**config.mk**
```make
export PLATFORM = asap7
export DESIGN_NAME = addr_reg_file
export DESIGN_NICKNAME = d
export VERILOG_FILES = /design/src/rtl/addr_rf_pkg.sv /design/src/rtl/addr_rf_read_port.sv /design/src/rtl/addr_reg_file.sv
export SDC_FILE = /design/constraint.sdc
export NUM_CORES = 1
export LEC_CHECK = 0
export CAP_MARGIN = 5
export CORE_AREA = 1 1 26.6 26.8
export CORNER = TC
export DETAILED_ROUTE_END_ITERATION = 16
export DIE_AREA = 0 0 27.6 27.8
export DONT_BUFFER_PORTS = 1
export GPL_ROUTABILITY_DRIVEN = 1
export SETUP_SLACK_MARGIN = 50.0
export SLEW_MARGIN = 20
export SYNTH_ARGS = -nofsm -noshare
export SYNTH_HDL_FRONTEND = slang
export SYNTH_HIERARCHICAL = 1
export SYNTH_MINIMUM_KEEP_SIZE = 0
export SYNTH_SLANG_ARGS = --single-unit
```
**constraint.sdc**
```tcl
# times in ps, capacitances in fF
create_clock -name clk -period 660 [get_ports clk]
set_input_delay 132 -clock clk [delete_from_list [all_inputs] [get_ports clk]]
set_output_delay 132 -clock clk [all_outputs]
set_load 1 [all_outputs]
```
**src/rtl/addr_rf_pkg.sv**
```systemverilog
// Shared constants and helpers for the address-sequence register file.
package addr_rf_pkg;

  localparam int ADDR_W          = 4;
  localparam int DEF_NUM_ENTRIES = 15;
  localparam int DEF_DATA_W      = 8;

  localparam logic [ADDR_W-1:0] ILLEGAL_ADDR = 4'hF;

  // Addresses at or beyond the entry count are illegal for both reads and writes.
  function automatic logic addr_legal(input logic [ADDR_W-1:0] addr, input int num_entries);
    return {1'b0, addr} < (ADDR_W+1)'(num_entries);
  endfunction

endpackage

```
**src/rtl/addr_rf_read_port.sv**
```systemverilog
// One registered read port: address check, valid masking, optional same-cycle write bypass.
// Build option: WRITE_BYPASS_EN forwards a same-address legal write to the read result.
module addr_rf_read_port
  import addr_rf_pkg::*;
#(
  parameter int DATA_W      = DEF_DATA_W,
  parameter int NUM_ENTRIES = DEF_NUM_ENTRIES
) (
  input  logic              clk,
  input  logic              rst,
  input  logic              rd_en,
  input  logic [ADDR_W-1:0] rd_addr,
  input  logic [DATA_W-1:0] mem [NUM_ENTRIES],
  input  logic [NUM_ENTRIES-1:0] entry_valid,
  input  logic              wr_ok,
  input  logic [ADDR_W-1:0] wr_addr,
  input  logic [DATA_W-1:0] wr_data,
  output logic [DATA_W-1:0] rd_data,
  output logic              rd_miss
);

  logic              legal;
  logic              byp_hit;
  logic [ADDR_W-1:0] idx;
  logic [DATA_W-1:0] data_next, data_reg;
  logic              miss_next, miss_reg;

`ifdef WRITE_BYPASS_EN
  assign byp_hit = wr_ok && (wr_addr == rd_addr);
`else
  assign byp_hit = 1'b0;
  logic unused_wr;
  assign unused_wr = ^{wr_ok, wr_addr};
`endif

  always_comb begin
    legal     = addr_legal(rd_addr, NUM_ENTRIES);
    idx       = legal ? rd_addr : '0;
    data_next = '0;
    miss_next = 1'b1;
    if (byp_hit) begin
      data_next = wr_data;
      miss_next = 1'b0;
    end else if (legal && entry_valid[idx]) begin
      data_next = mem[idx];
      miss_next = 1'b0;
    end
  end

  always_ff @(posedge clk or posedge rst) begin
    if (rst) begin
      data_reg <= '0;
      miss_reg <= 1'b0;
    end else if (rd_en) begin
      data_reg <= data_next;
      miss_reg <= miss_next;
    end
  end

  assign rd_data = data_reg;
  assign rd_miss = miss_reg;

endmodule

```
**src/rtl/addr_reg_file.sv**
```systemverilog
// Register file with per-entry valid flags cleared by Start, three shared-strobe read ports.
// Build option: WRITE_BYPASS_EN enables same-cycle write-to-read forwarding.
module addr_reg_file
  import addr_rf_pkg::*;
#(
  parameter int DATA_W      = DEF_DATA_W,
  parameter int NUM_ENTRIES = DEF_NUM_ENTRIES
) (
  input  logic                   clk,
  input  logic                   rst,
  input  logic                   Start,
  input  logic                   WriteEn,
  input  logic [ADDR_W-1:0]      WriteReg,
  input  logic [DATA_W-1:0]      WriteData,
  input  logic                   ReadEn,
  input  logic [ADDR_W-1:0]      ReadReg1,
  input  logic [ADDR_W-1:0]      ReadReg2,
  input  logic [ADDR_W-1:0]      ReadReg3,
  output logic [DATA_W-1:0]      ReadData1,
  output logic [DATA_W-1:0]      ReadData2,
  output logic [DATA_W-1:0]      ReadData3,
  output logic                   ReadValid,
  output logic [2:0]             ReadMiss,
  output logic [NUM_ENTRIES-1:0] EntryValid,
  output logic [3:0]             ValidCount,
  output logic                   AddrErr
);

  logic [DATA_W-1:0]      mem_reg [NUM_ENTRIES];
  logic [NUM_ENTRIES-1:0] valid_reg;
  logic [3:0]             count_reg, count_next;
  logic                   read_valid_reg, addr_err_reg, addr_err_next;
  logic                   wr_ok;
  logic [ADDR_W-1:0]      rd_addr [3];
  logic [DATA_W-1:0]      rd_data [3];
  logic [2:0]             rd_bad, rd_miss;

  assign wr_ok      = WriteEn && addr_legal(WriteReg, NUM_ENTRIES);
  assign rd_addr[0] = ReadReg1;
  assign rd_addr[1] = ReadReg2;
  assign rd_addr[2] = ReadReg3;

  // Start clears the flag first so a same-edge write leaves exactly its own entry valid.
  genvar gi;
  generate
    for (gi = 0; gi < NUM_ENTRIES; gi++) begin : g_entry
      always_ff @(posedge clk or posedge rst) begin
        if (rst) begin
          mem_reg[gi]   <= '0;
          valid_reg[gi] <= 1'b0;
        end else begin
          if (Start)
            valid_reg[gi] <= 1'b0;
          if (wr_ok && (WriteReg == ADDR_W'(gi))) begin
            mem_reg[gi]   <= WriteData;
            valid_reg[gi] <= 1'b1;
          end
        end
      end
    end

    for (gi = 0; gi < 3; gi++) begin : g_rd
      assign rd_bad[gi] = !addr_legal(rd_addr[gi], NUM_ENTRIES);

      addr_rf_read_port #(
        .DATA_W      (DATA_W),
        .NUM_ENTRIES (NUM_ENTRIES)
      ) u_port (
        .clk         (clk),
        .rst         (rst),
        .rd_en       (ReadEn),
        .rd_addr     (rd_addr[gi]),
        .mem         (mem_reg),
        .entry_valid (valid_reg),
        .wr_ok       (wr_ok),
        .wr_addr     (WriteReg),
        .wr_data     (WriteData),
        .rd_data     (rd_data[gi]),
        .rd_miss     (rd_miss[gi])
      );
    end
  endgenerate

  always_comb begin
    count_next = count_reg;
    if (Start)
      count_next = wr_ok ? 4'd1 : 4'd0;
    else if (wr_ok && !valid_reg[WriteReg])
      count_next = count_reg + 4'd1;
    addr_err_next = (WriteEn && !addr_legal(WriteReg, NUM_ENTRIES)) || (ReadEn && (|rd_bad));
  end

  always_ff @(posedge clk or posedge rst) begin
    if (rst) begin
      count_reg      <= '0;
      read_valid_reg <= 1'b0;
      addr_err_reg   <= 1'b0;
    end else begin
      count_reg      <= count_next;
      read_valid_reg <= ReadEn;
      addr_err_reg   <= addr_err_next;
    end
  end

  assign ReadData1  = rd_data[0];
  assign ReadData2  = rd_data[1];
  assign ReadData3  = rd_data[2];
  assign ReadMiss   = rd_miss;
  assign ReadValid  = read_valid_reg;
  assign EntryValid = valid_reg;
  assign ValidCount = count_reg;
  assign AddrErr    = addr_err_reg;

endmodule
```
# == After elaboration in Yosys (flattened, before gate mapping) ==
# Cells that the tools add are included.
# totals
register_bits,168
latch_bits,0
ram_bits,0
rom_bits,0
in_bits,29
out_inout_bits,48
memories,0
# classes
add_sub_neg,1
multipliers,0
div,0
magnitude_cmp,11
eq_ne,14
n_shift,0
mux,45
n_bitwise,3
n_reduce_logical,46
# ops
op,n
binary-select mux 8 bit (select 4 bit),3
2-to-1 mux 8 bit,9
nonzero test 2 bit,16
"== test 4 bit, second input constant",7
2-to-1 mux 1 bit,24
logical AND 1 bit,22
"less-than comparator 4 x 5 -> 1 bit, second input constant",4
2-to-1 mux 4 bit,5
binary-select mux 1 bit (select 4 bit),4
"== test 4 x 3 -> 1 bit, second input constant",4
"less-than comparator 4 bit, second input constant",4
">= comparator 5 bit, second input constant",3
NOT 4 -> 5 bit,3
"== test 4 x 2 -> 1 bit, second input constant",2
zero test 1 bit,5
"adder 4 x 1 -> 4 bit, second input constant",1
"== test 4 x 1 -> 1 bit, second input constant",1
zero test 4 bit,1
OR reduction 3 bit,1
logical OR 1 bit,1

# == Logic depth before layout (Yosys ltp) ==
# Gate-level depths: netlist (run 1).
# depth
ltp_word,7
depth_mapped,8

# == By module ==
# Netlist (run 1), hierarchy kept.
# by_module_without_submodules
module,n_inst,cells_each,area_per_inst_um2
addr_rf_read_port,3,317,32.863
addr_reg_file,1,659,95.339

# == Worst setup path before layout (run 1) ==
# OpenSTA, ideal clock, no wires.
# synth_timing
path_kind,input to register
startpoint,input ReadReg1[0]
endpoint,register g_rd[0].u_port.data_reg[4]
setup_ps,28.1
t_arrival_ps,326.2
required_ps,631.9
setup_slack_ps,305.7
stages,8
path_buffers,3
cell_sequence,BUFx6f > AND4x2 > BUFx3 > BUFx3 > AND2x2 > OA33x2 > AOI21x1 > OAI22x1
# synth_via
elab_chain_cells,7
elab_cells_between_ends,10
cone_classes,order compare (1); mux (7); bitwise (1); reduce/logical (1)
# synth_rtl
element,line,rtl
from (decl),addr_reg_file.sv:16,"input logic [ADDR_W-1:0] ReadReg1,"
less-than comparator 4 bit,addr_rf_pkg.sv:12,"return {1'b0, addr} < (ADDR_W+1)'(num_entries);"
2-to-1 mux 4 bit,addr_rf_read_port.sv:38,idx = legal ? rd_addr : '0;
NOT 4 -> 5 bit (not written as such),addr_rf_read_port.sv:45,data_next = mem[idx];
binary-select mux 8 bit (select 4 bit),addr_rf_read_port.sv:45,
2-to-1 mux 8 bit (not written as such) (2 in series),addr_rf_read_port.sv:45,
2-to-1 mux 8 bit (*),addr_rf_read_port.sv:44,end else if (legal && entry_valid[idx]) begin
to (signal assigned),addr_rf_read_port.sv:55,data_reg <= data_next;
to (decl),addr_rf_read_port.sv:25,"logic [DATA_W-1:0] data_next, data_reg;"
# Mark *: on every way between the ends. The rest lies on a longest branch, timed or not. The select of a mux whose other input is x is not followed.
# A chain may end at the register's enable or synchronous reset.

# == Worst setup path in the final report (run 1) ==
# layout_timing
startpoint,input ReadReg2[0]
endpoint,register g_rd[1].u_port.miss_reg
# layout_via
elab_chain_cells,6
# layout_rtl
element,line,rtl
from (decl),addr_reg_file.sv:17,"input logic [ADDR_W-1:0] ReadReg2,"
less-than comparator 4 bit,addr_rf_pkg.sv:12,
2-to-1 mux 4 bit,addr_rf_read_port.sv:38,
binary-select mux 1 bit (select 4 bit),addr_rf_read_port.sv:44,
2-to-1 mux 1 bit (not written as such),addr_rf_read_port.sv:44,
logical AND 1 bit (*),addr_rf_read_port.sv:44,
2-to-1 mux 1 bit (*),addr_rf_read_port.sv:44,
to (signal assigned),addr_rf_read_port.sv:56,miss_reg <= miss_next;
to (decl),addr_rf_read_port.sv:26,"logic miss_next, miss_reg;"
# Marks and branches as above.

==> reports/results.tsv, run 1 <==
metric	value	unit
FF-to-FF setup slack	306	ps
GP Congestion	0.634	
synth cell count leaders	AO21x1 (302), INVx1 (197), AND2x2 (182)	
CTS buffer count	17	
#FFs+latches synth	168	
M4 WL	672	um
Worst Clk Skew	21.5	ps
routed wire length per instance	3.13	um
Die H	27.8	um
I/O Pins	77	
Synth Warn #	35	
Die Footprint	767	um2
CP max FO	84	
CTS Buffer Depth	2	
CTS Sinks	168	
count leader, synth	AO21x1	
headroom to the max-slew limit	23.3	%
Netlist Area Pre-Place	194	um2
Max Slew Vio Count	0	
core area	655	um2
area leader, netlist	DFFASRHQNx1	
register area share after synthesis	32.8	%
Fin. Hold Viols	0	
wire length on M2	2.19	mm
unrepaired setup endpoints after global routing	false	
DRC viols	0	
DP Area	198	um2
leakage	0.139	uW
Largest register FFs	120	
maxcap violations	0	
Cells after Synth	1610	
min cycle time layout	388	ps
Peak Freq	2580	MHz
WL final	6.00	mm
via count	16200	
Initial Util	29.6	%
Synth-to-Final Area Change	5.75	%
clock slew at reported path FFs	15	ps
first-pass GRT wire length	8.57	mm
Pwr Density	5480	nW/um2
fin crit share	58.8	%
Clock Latency Late Sink	95	ps
GR Util All Layers	9.28	%
number of global-route vias before repair	13400	
H-Tree Depth	4	
startpoint types	input pin	
DRT iter0 DRCs	604	
Tightest Hold Check Type	in2async	
critical path class	in2reg	
Chip Width	27.6	um
HPWL after DPL	4.35	mm
post_cts resized	0	
fin nets	1695	
Max VDD drop	1.86	mV
ys async rst share	100	%
setup violators final	0	
WL M3	2.97	mm
grt ovf	0	
Worst setup EP type	flop	
FF-to-FF path depth	7	
ys flop type	DFFASRHQNx1	
required time worst endpoint	718	ps
# diodes	0	
setup_tns	0	ps
Yosys top cell area share	32.8	%
Post-CTS Setup Bufs	0	
I/O Buffers	0	
status	completed	
Post-DRT Antenna Nets	0	
root buf cell	BUFx8	
synth top area cells	DFFASRHQNx1 (33%), AO21x1 (14%), AND2x2 (8.2%)	
synth unique cells	35	
largest net degree at the start of global routing	85	
critical path arrival	446	ps
First-pass DRT Iterations	4	
CTS tree	built	
Vias/cell	8.45	
post-route cell area	205	um2
Post-CTS Hold Fix Bufs	0	
Worst-Margin Slew	246	ps
share of cells above drive strength 1	34.6	%
Syn Area/Cell	0.120	um2
number of fill cells	3114	
row cnt	95	
worst max-delay path, stage by stage:
cell	delay, ps
AND2x4	47
NAND2x1	52
OA222x2	56
OR3x1	17
AO21x1	61
OA21x2	38
routing by layer:
| metal | share of wire (%) | GRT usage, % |
|---|---|---|
| M2 | 37 | 20.9 |
| M3 | 49 | 19.1 |
| M4 | 11 | 2.92 |
| M5 | 2.6 | 2.10 |
| M6 | 0.050 | 0.0403 |
| M7 | 0.10 | 0.102 |
worst paths after layout:
check                                          start                        end
max                                      ReadReg2[0]     g_rd[1].u_port/rd_miss
min                                              rst                mem_reg[16]
max reg2reg                            EntryValid[8]  g_rd[1].u_port/rd_data[3]
min reg2reg                g_rd[2].u_port/rd_data[5]  g_rd[2].u_port/rd_data[5]
max in group asynchronous                        rst             EntryValid[13]
min in group clk                               Start              EntryValid[0]
power by group:
part	switching (uW)	internal (uW)	leakage (uW)	total, uW
clock network	145	186	0.0102	331
registers	25.5	331	0.0297	357
logic	218	218	0.0987	435
cell usage in the layout, fill, tap and decap left out, drive strengths merged:
master     synthesis  routed
AND2             185     185
AND3              10      10
AND4               6       6
AND5               1       1
AO21             303     303
AO211              1       1
AO221             32      32
AO31               1       1
AO32              38      38
AOI21             30      30
AOI211             4       4
BUF              136      27
CKINVDC            0       3
DFFASRHQN        168     168
INV              201     212
NAND2             68      68
NOR2              14      14
OA21             156     156
OA211            105     105
OA222              3       3
OA31               1       1
OA33              24      24
OAI21              7       7
OAI22             24      24
OR2               53      53
OR3               35      35
TIEHI              4     168
through the flow:
step | worst slack (ps) | hold WS (ps) | util, % | cells | total power [uW]
2_1_floorplan | 147 | 54.0 | - | 1774 | 751
3_3_place_gp | 229 | 56.4 | 30.2 | 1885 | 788
3_5_place_dp | 224 | 56.6 | 30.2 | 1885 | 791
4_1_cts | 300 | 34.0 | 31.3 | 1917 | 1120
5_1_grt | 286 | 26.6 | 31.3 | 1917 | 1150
6_report | 272 | 30.0 | 31.3 | 1917 | 1120
final cells by class:
type                       count  area, um2  area share (%)
clock buffer                  18       5.38            2.62
clock inverter                14       2.03           0.988
inverter                     201       8.89            4.34
multi-input combinational   1101        110            53.6
sequential                   168       63.7            31.1
tap                          238       6.94            3.38
tie                          168       7.35            3.58
timing repair buffer           9      0.846           0.412
kinds of logic after synthesis:
group	after synthesis	synth area share (%)
AOI/OAI and AO/OA	729	39.7
buffers and inverters	337	10.4
DFF	168	32.8
other	4	0.0902
and+or+nand+nor	372	17.0
Note: power is estimated with default switching activity, not from simulation.
==> inputs of run 2 (changes only) <==
==> constraint.sdc (replaced) <==
# times in ps, capacitances in fF
create_clock -name clk -period 350 [get_ports clk]
set_input_delay 70 -clock clk [delete_from_list [all_inputs] [get_ports clk]]
set_output_delay 70 -clock clk [all_outputs]
set_load 1 [all_outputs]
==> reports/results.tsv, run 2 (synthesized netlist as in run 1, its figures left out) <==
metric	value	unit	change
root buf cell	BUFx8		unchanged
CTS buffer count	17		unchanged
CTS Buffer Depth	2		unchanged
Die Footprint	767	um2	unchanged
FF-to-FF path depth	8		was 7
CP max FO	6		was 84
startpoint types	flop		was input pin
required time worst endpoint	408	ps	was 718 ps
Vias/cell	8.62		was 8.45
I/O Buffers	0		unchanged
via count	17000		was 16200
headroom to the max-slew limit	51.3	%	was 23.3%
Peak Freq	3330	MHz	
Pwr Density	10300	nW/um2	was 5480 nW/um2
critical path arrival	358	ps	was 446 ps
unrepaired setup endpoints after global routing	true		was false
I/O Pins	77		unchanged
Tightest Hold Check Type	in2reg		was in2async
GP Congestion	0.607		was 0.634
Die H	27.8	um	unchanged
row cnt	95		unchanged
commonest non-fill, non-tap cell in the layout	AO21x1		unchanged
Worst Clk Skew	7.44	ps	was 21.5 ps
Max Slew Vio Count	0		unchanged
WL final	6.50	mm	was 6.00 mm
min cycle time layout	301	ps	
clock slew at reported path FFs	14	ps	was 15 ps
fin worst setup slack	49.3	ps	was 272 ps
fin nets	1753		was 1695
Largest register FFs	120		unchanged
most frequent cells in the layout	AO21x1 (301), INVx1 (189), AND2x2 (182), DFFASRHQNx1 (168), TIEHIx1 (168)		was AO21x1 (302), INVx1 (196), AND2x2 (182), DFFASRHQNx1 (168), TIEHIx1 (168)
Post-Route Hold Slack	-3.31	ps	was 30.0 ps
Fin. Hold Viols	1		was 0
Chip Width	27.6	um	unchanged
crit path cell chain	INVx2 > NAND2x1 > OA211x2 > AO21x1 > AO221x1 > AO21x2 > BUFx4f > OAI22x1		was AND2x4 > NAND2x1 > OA222x2 > OR3x1 > AO21x1 > OA21x2
HPWL after DPL	4.40	mm	was 4.35 mm
number of global-route vias before repair	14400		was 13400
GR Util All Layers	9.98	%	was 9.28%
Max VDD drop	4.49	mV	was 1.86 mV
maxcap violations	0		unchanged
status	finished, violations left		was completed
critical path class	reg2reg		was in2reg
first-pass GRT wire length	9.21	mm	was 8.57 mm
delay of the slowest critical-path stage	59	ps	was 61 ps
grt ovf	0		unchanged
DRT iter0 DRCs	511		was 604
setup violators final	0		unchanged
Synth-to-Final Area Change	8.53	%	was 5.75%
fin crit share	85.9	%	
First-pass DRT Iterations	6		was 4
CTS Sinks	168		unchanged
Post-CTS Hold Fix Bufs	24		was 0
Worst-Margin Slew	156	ps	was 246 ps
# diodes	0		unchanged
failing checks	negative hold slack		
Final Non-Filler Cells	1975		was 1917
H-Tree Depth	4		unchanged
final core utilization	32.1	%	was 31.3%
Worst setup EP type	flop		unchanged
crit path max-delay cell type	DFFASRHQNx1		was AO21x1
Top Family by Delay on Critical Path	compound AO/OA/AOI/OAI gates		unchanged
DRC viols	0		unchanged
Placed Cells	1917		was 1885
CTS tree	built		unchanged
CP Depth	8		was 6
routed wire length per instance	3.29	um	was 3.13 um
leakage	0.147	uW	was 0.139 uW
core area	655	um2	unchanged
pre-CTS WS	25.9	ps	was 224 ps
share of cells above drive strength 1	37.2	%	was 34.6%
number of fill cells	3127		was 3114
Post-DRT Antenna Nets	0		unchanged
Clock Latency Late Sink	84	ps	was 95 ps
worst path bufs/invs	2		was 0
Initial Util	29.6	%	unchanged
largest net degree at the start of global routing	85		unchanged
worst hold path depth	0		
setup_tns	0	ps	unchanged
-- run 2: changes by cell type in the layout (fill, tap and decap cells not counted), sizes merged --
cell | previous run | this run
CKINVDC | 3 | 1
INV | 212 | 211
BUF | 27 | 88
-- run 2: timing repair --
item,CTS,global route
resized for setup,8,7
setup endpoints to repair,27,23
gates cloned,0,1
endpoints found under the hold margin,168,1
setup buffers,1,0
pin swaps,0,4
-- run 2: worst reg2reg max path, stage delays in order (launching register included) --
cell	delay (ps)
DFFASRHQNx1	59
INVx2	26
NAND2x1	14
OA211x2	37
AO21x1	24
AO221x1	38
AO21x2	35
BUFx4f	27
OAI22x1	15
-- run 2: path summary, 6_finish.rpt --
| check | slack, ps | start | endpoint |
|---|---|---|---|
| max | 49 | EntryValid[5] | g_rd[1].u_port/rd_data[5] |
| min | -3 | ReadEn | ReadValid |
| max reg2reg | 49 | EntryValid[5] | g_rd[1].u_port/rd_data[5] |
| min reg2reg | 57 | g_rd[0].u_port/rd_data[0] | g_rd[0].u_port/rd_data[0] |
| max in group asynchronous | 221 | rst | EntryValid[10] |
| min in group asynchronous | 7 | rst | ReadValid |
-- run 2: per-stage QoR --
step | cell area (um2) | power, uW
floorplan | 201 | 1410
finish | 210 | 2160
CTS | 210 | 2150
global placement | 201 | 1480
detailed placement | 201 | 1490
global route | 210 | 2220
-- run 2: final cells by class --
cell class              count  area [um2]  share of cell area (%)
flip-flops and latches    168        63.7                    30.3
well taps                 238        6.94                    3.30
clock buffers              21        6.01                    2.85
repair buffers             67        6.21                    2.95
multi-input cells        1101         110                    52.3
clock inverters            11        1.30                   0.617
inverters                 201        9.00                    4.27
tie cells                 168        7.35                    3.49
-- run 2: layer usage --
layer  vias to the layer above  routed length [um]  global-route usage (%)
M7                           -                   0                       0
M3                        1568                2950                    18.8
M5                           4                 157                    1.97
M1                        5706                   -                       -
M2                        9587                2430                    24.1
M4                         155                 958                    3.99
M6                           0                   2                       0
-- run 2: power by group --
part           total, uW  switching (uW)  internal, uW
Sequential           677            51.6           625
Clock                655             277           379
Combinational        830             408           422
Total               2160             736          1430
==> inputs of run 3 (changes only) <==
--- a/config.mk
+++ b/config.mk
@@ -12,6 +12,7 @@
 export DIE_AREA = 0 0 27.6 27.8
 export DONT_BUFFER_PORTS = 1
 export GPL_ROUTABILITY_DRIVEN = 1
+export PLACE_DENSITY_LB_ADDON = 0.12
 export SETUP_SLACK_MARGIN = 50.0
 export SLEW_MARGIN = 20
 export SYNTH_ARGS = -nofsm -noshare
==> reports/results.tsv, run 3 (synthesized netlist as in run 1, its figures left out) <==
metric	value	unit	change
status	completed		was finished, violations left
Peak Freq	3230	MHz	was 3330 MHz
Die Footprint	767	um2	unchanged
Clock Latency Late Sink	99	ps	was 84 ps
startpoint types	flop		unchanged
delay of the slowest critical-path stage	60	ps	was 59 ps
crit path max-delay cell type	DFFASRHQNx1		unchanged
grt M4 use	4.29	%	was 3.99%
Worst setup EP type	flop		unchanged
critical path arrival	370	ps	was 358 ps
core area	655	um2	unchanged
number of global-route vias before repair	13900		was 14400
worst path bufs/invs	2		unchanged
setup_tns	0	ps	unchanged
setup violators final	0		unchanged
most frequent cells in the layout	AO21x1 (299), AND2x2 (182), INVx1 (181), DFFASRHQNx1 (168), TIEHIx1 (168)		was AO21x1 (301), INVx1 (189), AND2x2 (182), DFFASRHQNx1 (168), TIEHIx1 (168)
I/O Buffers	0		unchanged
GP Congestion	0.623		was 0.607
Initial Util	29.6	%	unchanged
Chip Width	27.6	um	unchanged
headroom to the max-slew limit	44.6	%	was 51.3%
M4 WL	798	um	was 958 um
leakage	0.151	uW	was 0.147 uW
CTS Buffer Depth	2		unchanged
Tightest Hold Check Type	in2reg		unchanged
crit path cell chain	INVx2 > NAND2x1 > OA211x2 > AO21x1 > AO221x1 > AO21x2 > BUFx2 > OAI22x1		was INVx2 > NAND2x1 > OA211x2 > AO21x1 > AO221x1 > AO21x2 > BUFx4f > OAI22x1
fin nets	1767		was 1753
Post-DRT Antenna Nets	0		unchanged
commonest non-fill, non-tap cell in the layout	AO21x1		unchanged
CTS tree	built		unchanged
Pwr Density	10300	nW/um2	about the same
GR Layer Usage M3	23.9	%	was 18.8%
via count	17100		was 17000
DRC viols	0		unchanged
clock slew at reported path FFs	17	ps	was 14 ps
Top Family by Delay on Critical Path	compound AO/OA/AOI/OAI gates		unchanged
root buf cell	BUFx8		unchanged
CTS Sinks	168		unchanged
GR Util All Layers	11.5	%	was 9.98%
First-pass DRT Iterations	4		was 6
WL M3	3.71	mm	was 2.95 mm
# diodes	0		unchanged
Post-Route Hold Slack	3.58	ps	was -3.31 ps
routed wire length per instance	3.76	um	was 3.29 um
WL final	7.48	mm	was 6.50 mm
grt ovf	0		unchanged
row cnt	95		unchanged
Final Total Pwr	2190	uW	was 2160 uW
HPWL after DPL	5.13	mm	was 4.40 mm
fin crit share	88.5	%	was 85.9%
CTS buffer count	17		unchanged
unrepaired setup endpoints after global routing	true		unchanged
GR M2 Demand/Resource	25.3	%	was 24.1%
DRT iter0 DRCs	522		was 511
largest net degree at the start of global routing	85		unchanged
maxcap violations	0		unchanged
critical path class	reg2reg		unchanged
first-pass GRT wire length	10.2	mm	was 9.21 mm
Die H	27.8	um	unchanged
H-Tree Depth	4		unchanged
CP max FO	6		unchanged
number of fill cells	3364		was 3127
grt peak-use layer	M2		unchanged
required time worst endpoint	410	ps	was 408 ps
min cycle time layout	310	ps	was 301 ps
Worst-Margin Slew	177	ps	was 156 ps
wire length on M2	2.77	mm	was 2.43 mm
final core utilization	32.6	%	was 32.1%
Fin. Hold Viols	0		was 1
Worst Clk Skew	25.1	ps	was 7.44 ps
Max Slew Vio Count	0		unchanged
Vias/cell	8.59		was 8.62
Largest register FFs	120		unchanged
Max VDD drop	4.10	mV	was 4.49 mV
share of cells above drive strength 1	38.3	%	was 37.2%
I/O Pins	77		unchanged
Synth-to-Final Area Change	9.97	%	was 8.53%
-- run 3: path summary, 6_finish.rpt --
check                                     startpoint                         to  slack (ps)  cells after the start
setup / recovery                       EntryValid[5]  g_rd[0].u_port/rd_data[1]          40                      8
hold / removal                           WriteReg[0]              EntryValid[1]           4                      2
setup reg to reg                       EntryValid[5]  g_rd[0].u_port/rd_data[1]          40                      8
hold reg to reg            g_rd[1].u_port/rd_data[7]  g_rd[1].u_port/rd_data[7]          56                      1
max in group asynchronous                        rst              EntryValid[0]         232                      3
min in group asynchronous                        rst  g_rd[1].u_port/rd_data[6]          11                      2
-- run 3: area by class of cell --
| cell class | instances | area (um2) | share of cell area (%) |
|---|---|---|---|
| clock inverter | 14 | 2.84 | 1.33 |
| timing repair buffer | 81 | 7.81 | 3.66 |
| multi-input combinational | 1101 | 110 | 51.6 |
| sequential | 168 | 63.7 | 29.9 |
| clock buffer | 18 | 5.48 | 2.57 |
| tap | 238 | 6.94 | 3.25 |
| inverter | 201 | 9.14 | 4.29 |
| tie | 168 | 7.35 | 3.45 |
-- run 3: layer usage --
layer  vias up  share of wire [%]
M7           -                  0
M6           0              0.053
M5           4                2.6
M4         104                 11
M3        1246                 50
M2       10000                 37
M1        5734                  -
-- run 3: stage by stage --
step / std cells / worst slack, ps / cell area (um2)
2_1_floorplan: 1774 / 57.7 / 201
3_3_place_gp: 1922 / 18.4 / 202
3_5_place_dp: 1922 / 21.9 / 202
4_1_cts: 1980 / 51.0 / 212
5_1_grt: 1989 / 39.4 / 213
6_report: 1989 / 40.1 / 213
-- run 3: timing repair --
action                                 CTS  global route
resized for setup                       15            17
setup endpoints to repair               27            27
pin swaps                                0            18
cloned                                   0             3
hold buffers                            23             2
endpoints found under the hold margin  207             2
setup buffers                            3             4
-- run 3: power breakdown --
group	internal (uW)	switching, uW	total, uW	leakage [uW]
logic	426	430	856	0.110
registers	624	50.4	675	0.0297
clock network	364	292	656	0.0107
total	1410	772	2190	0.151
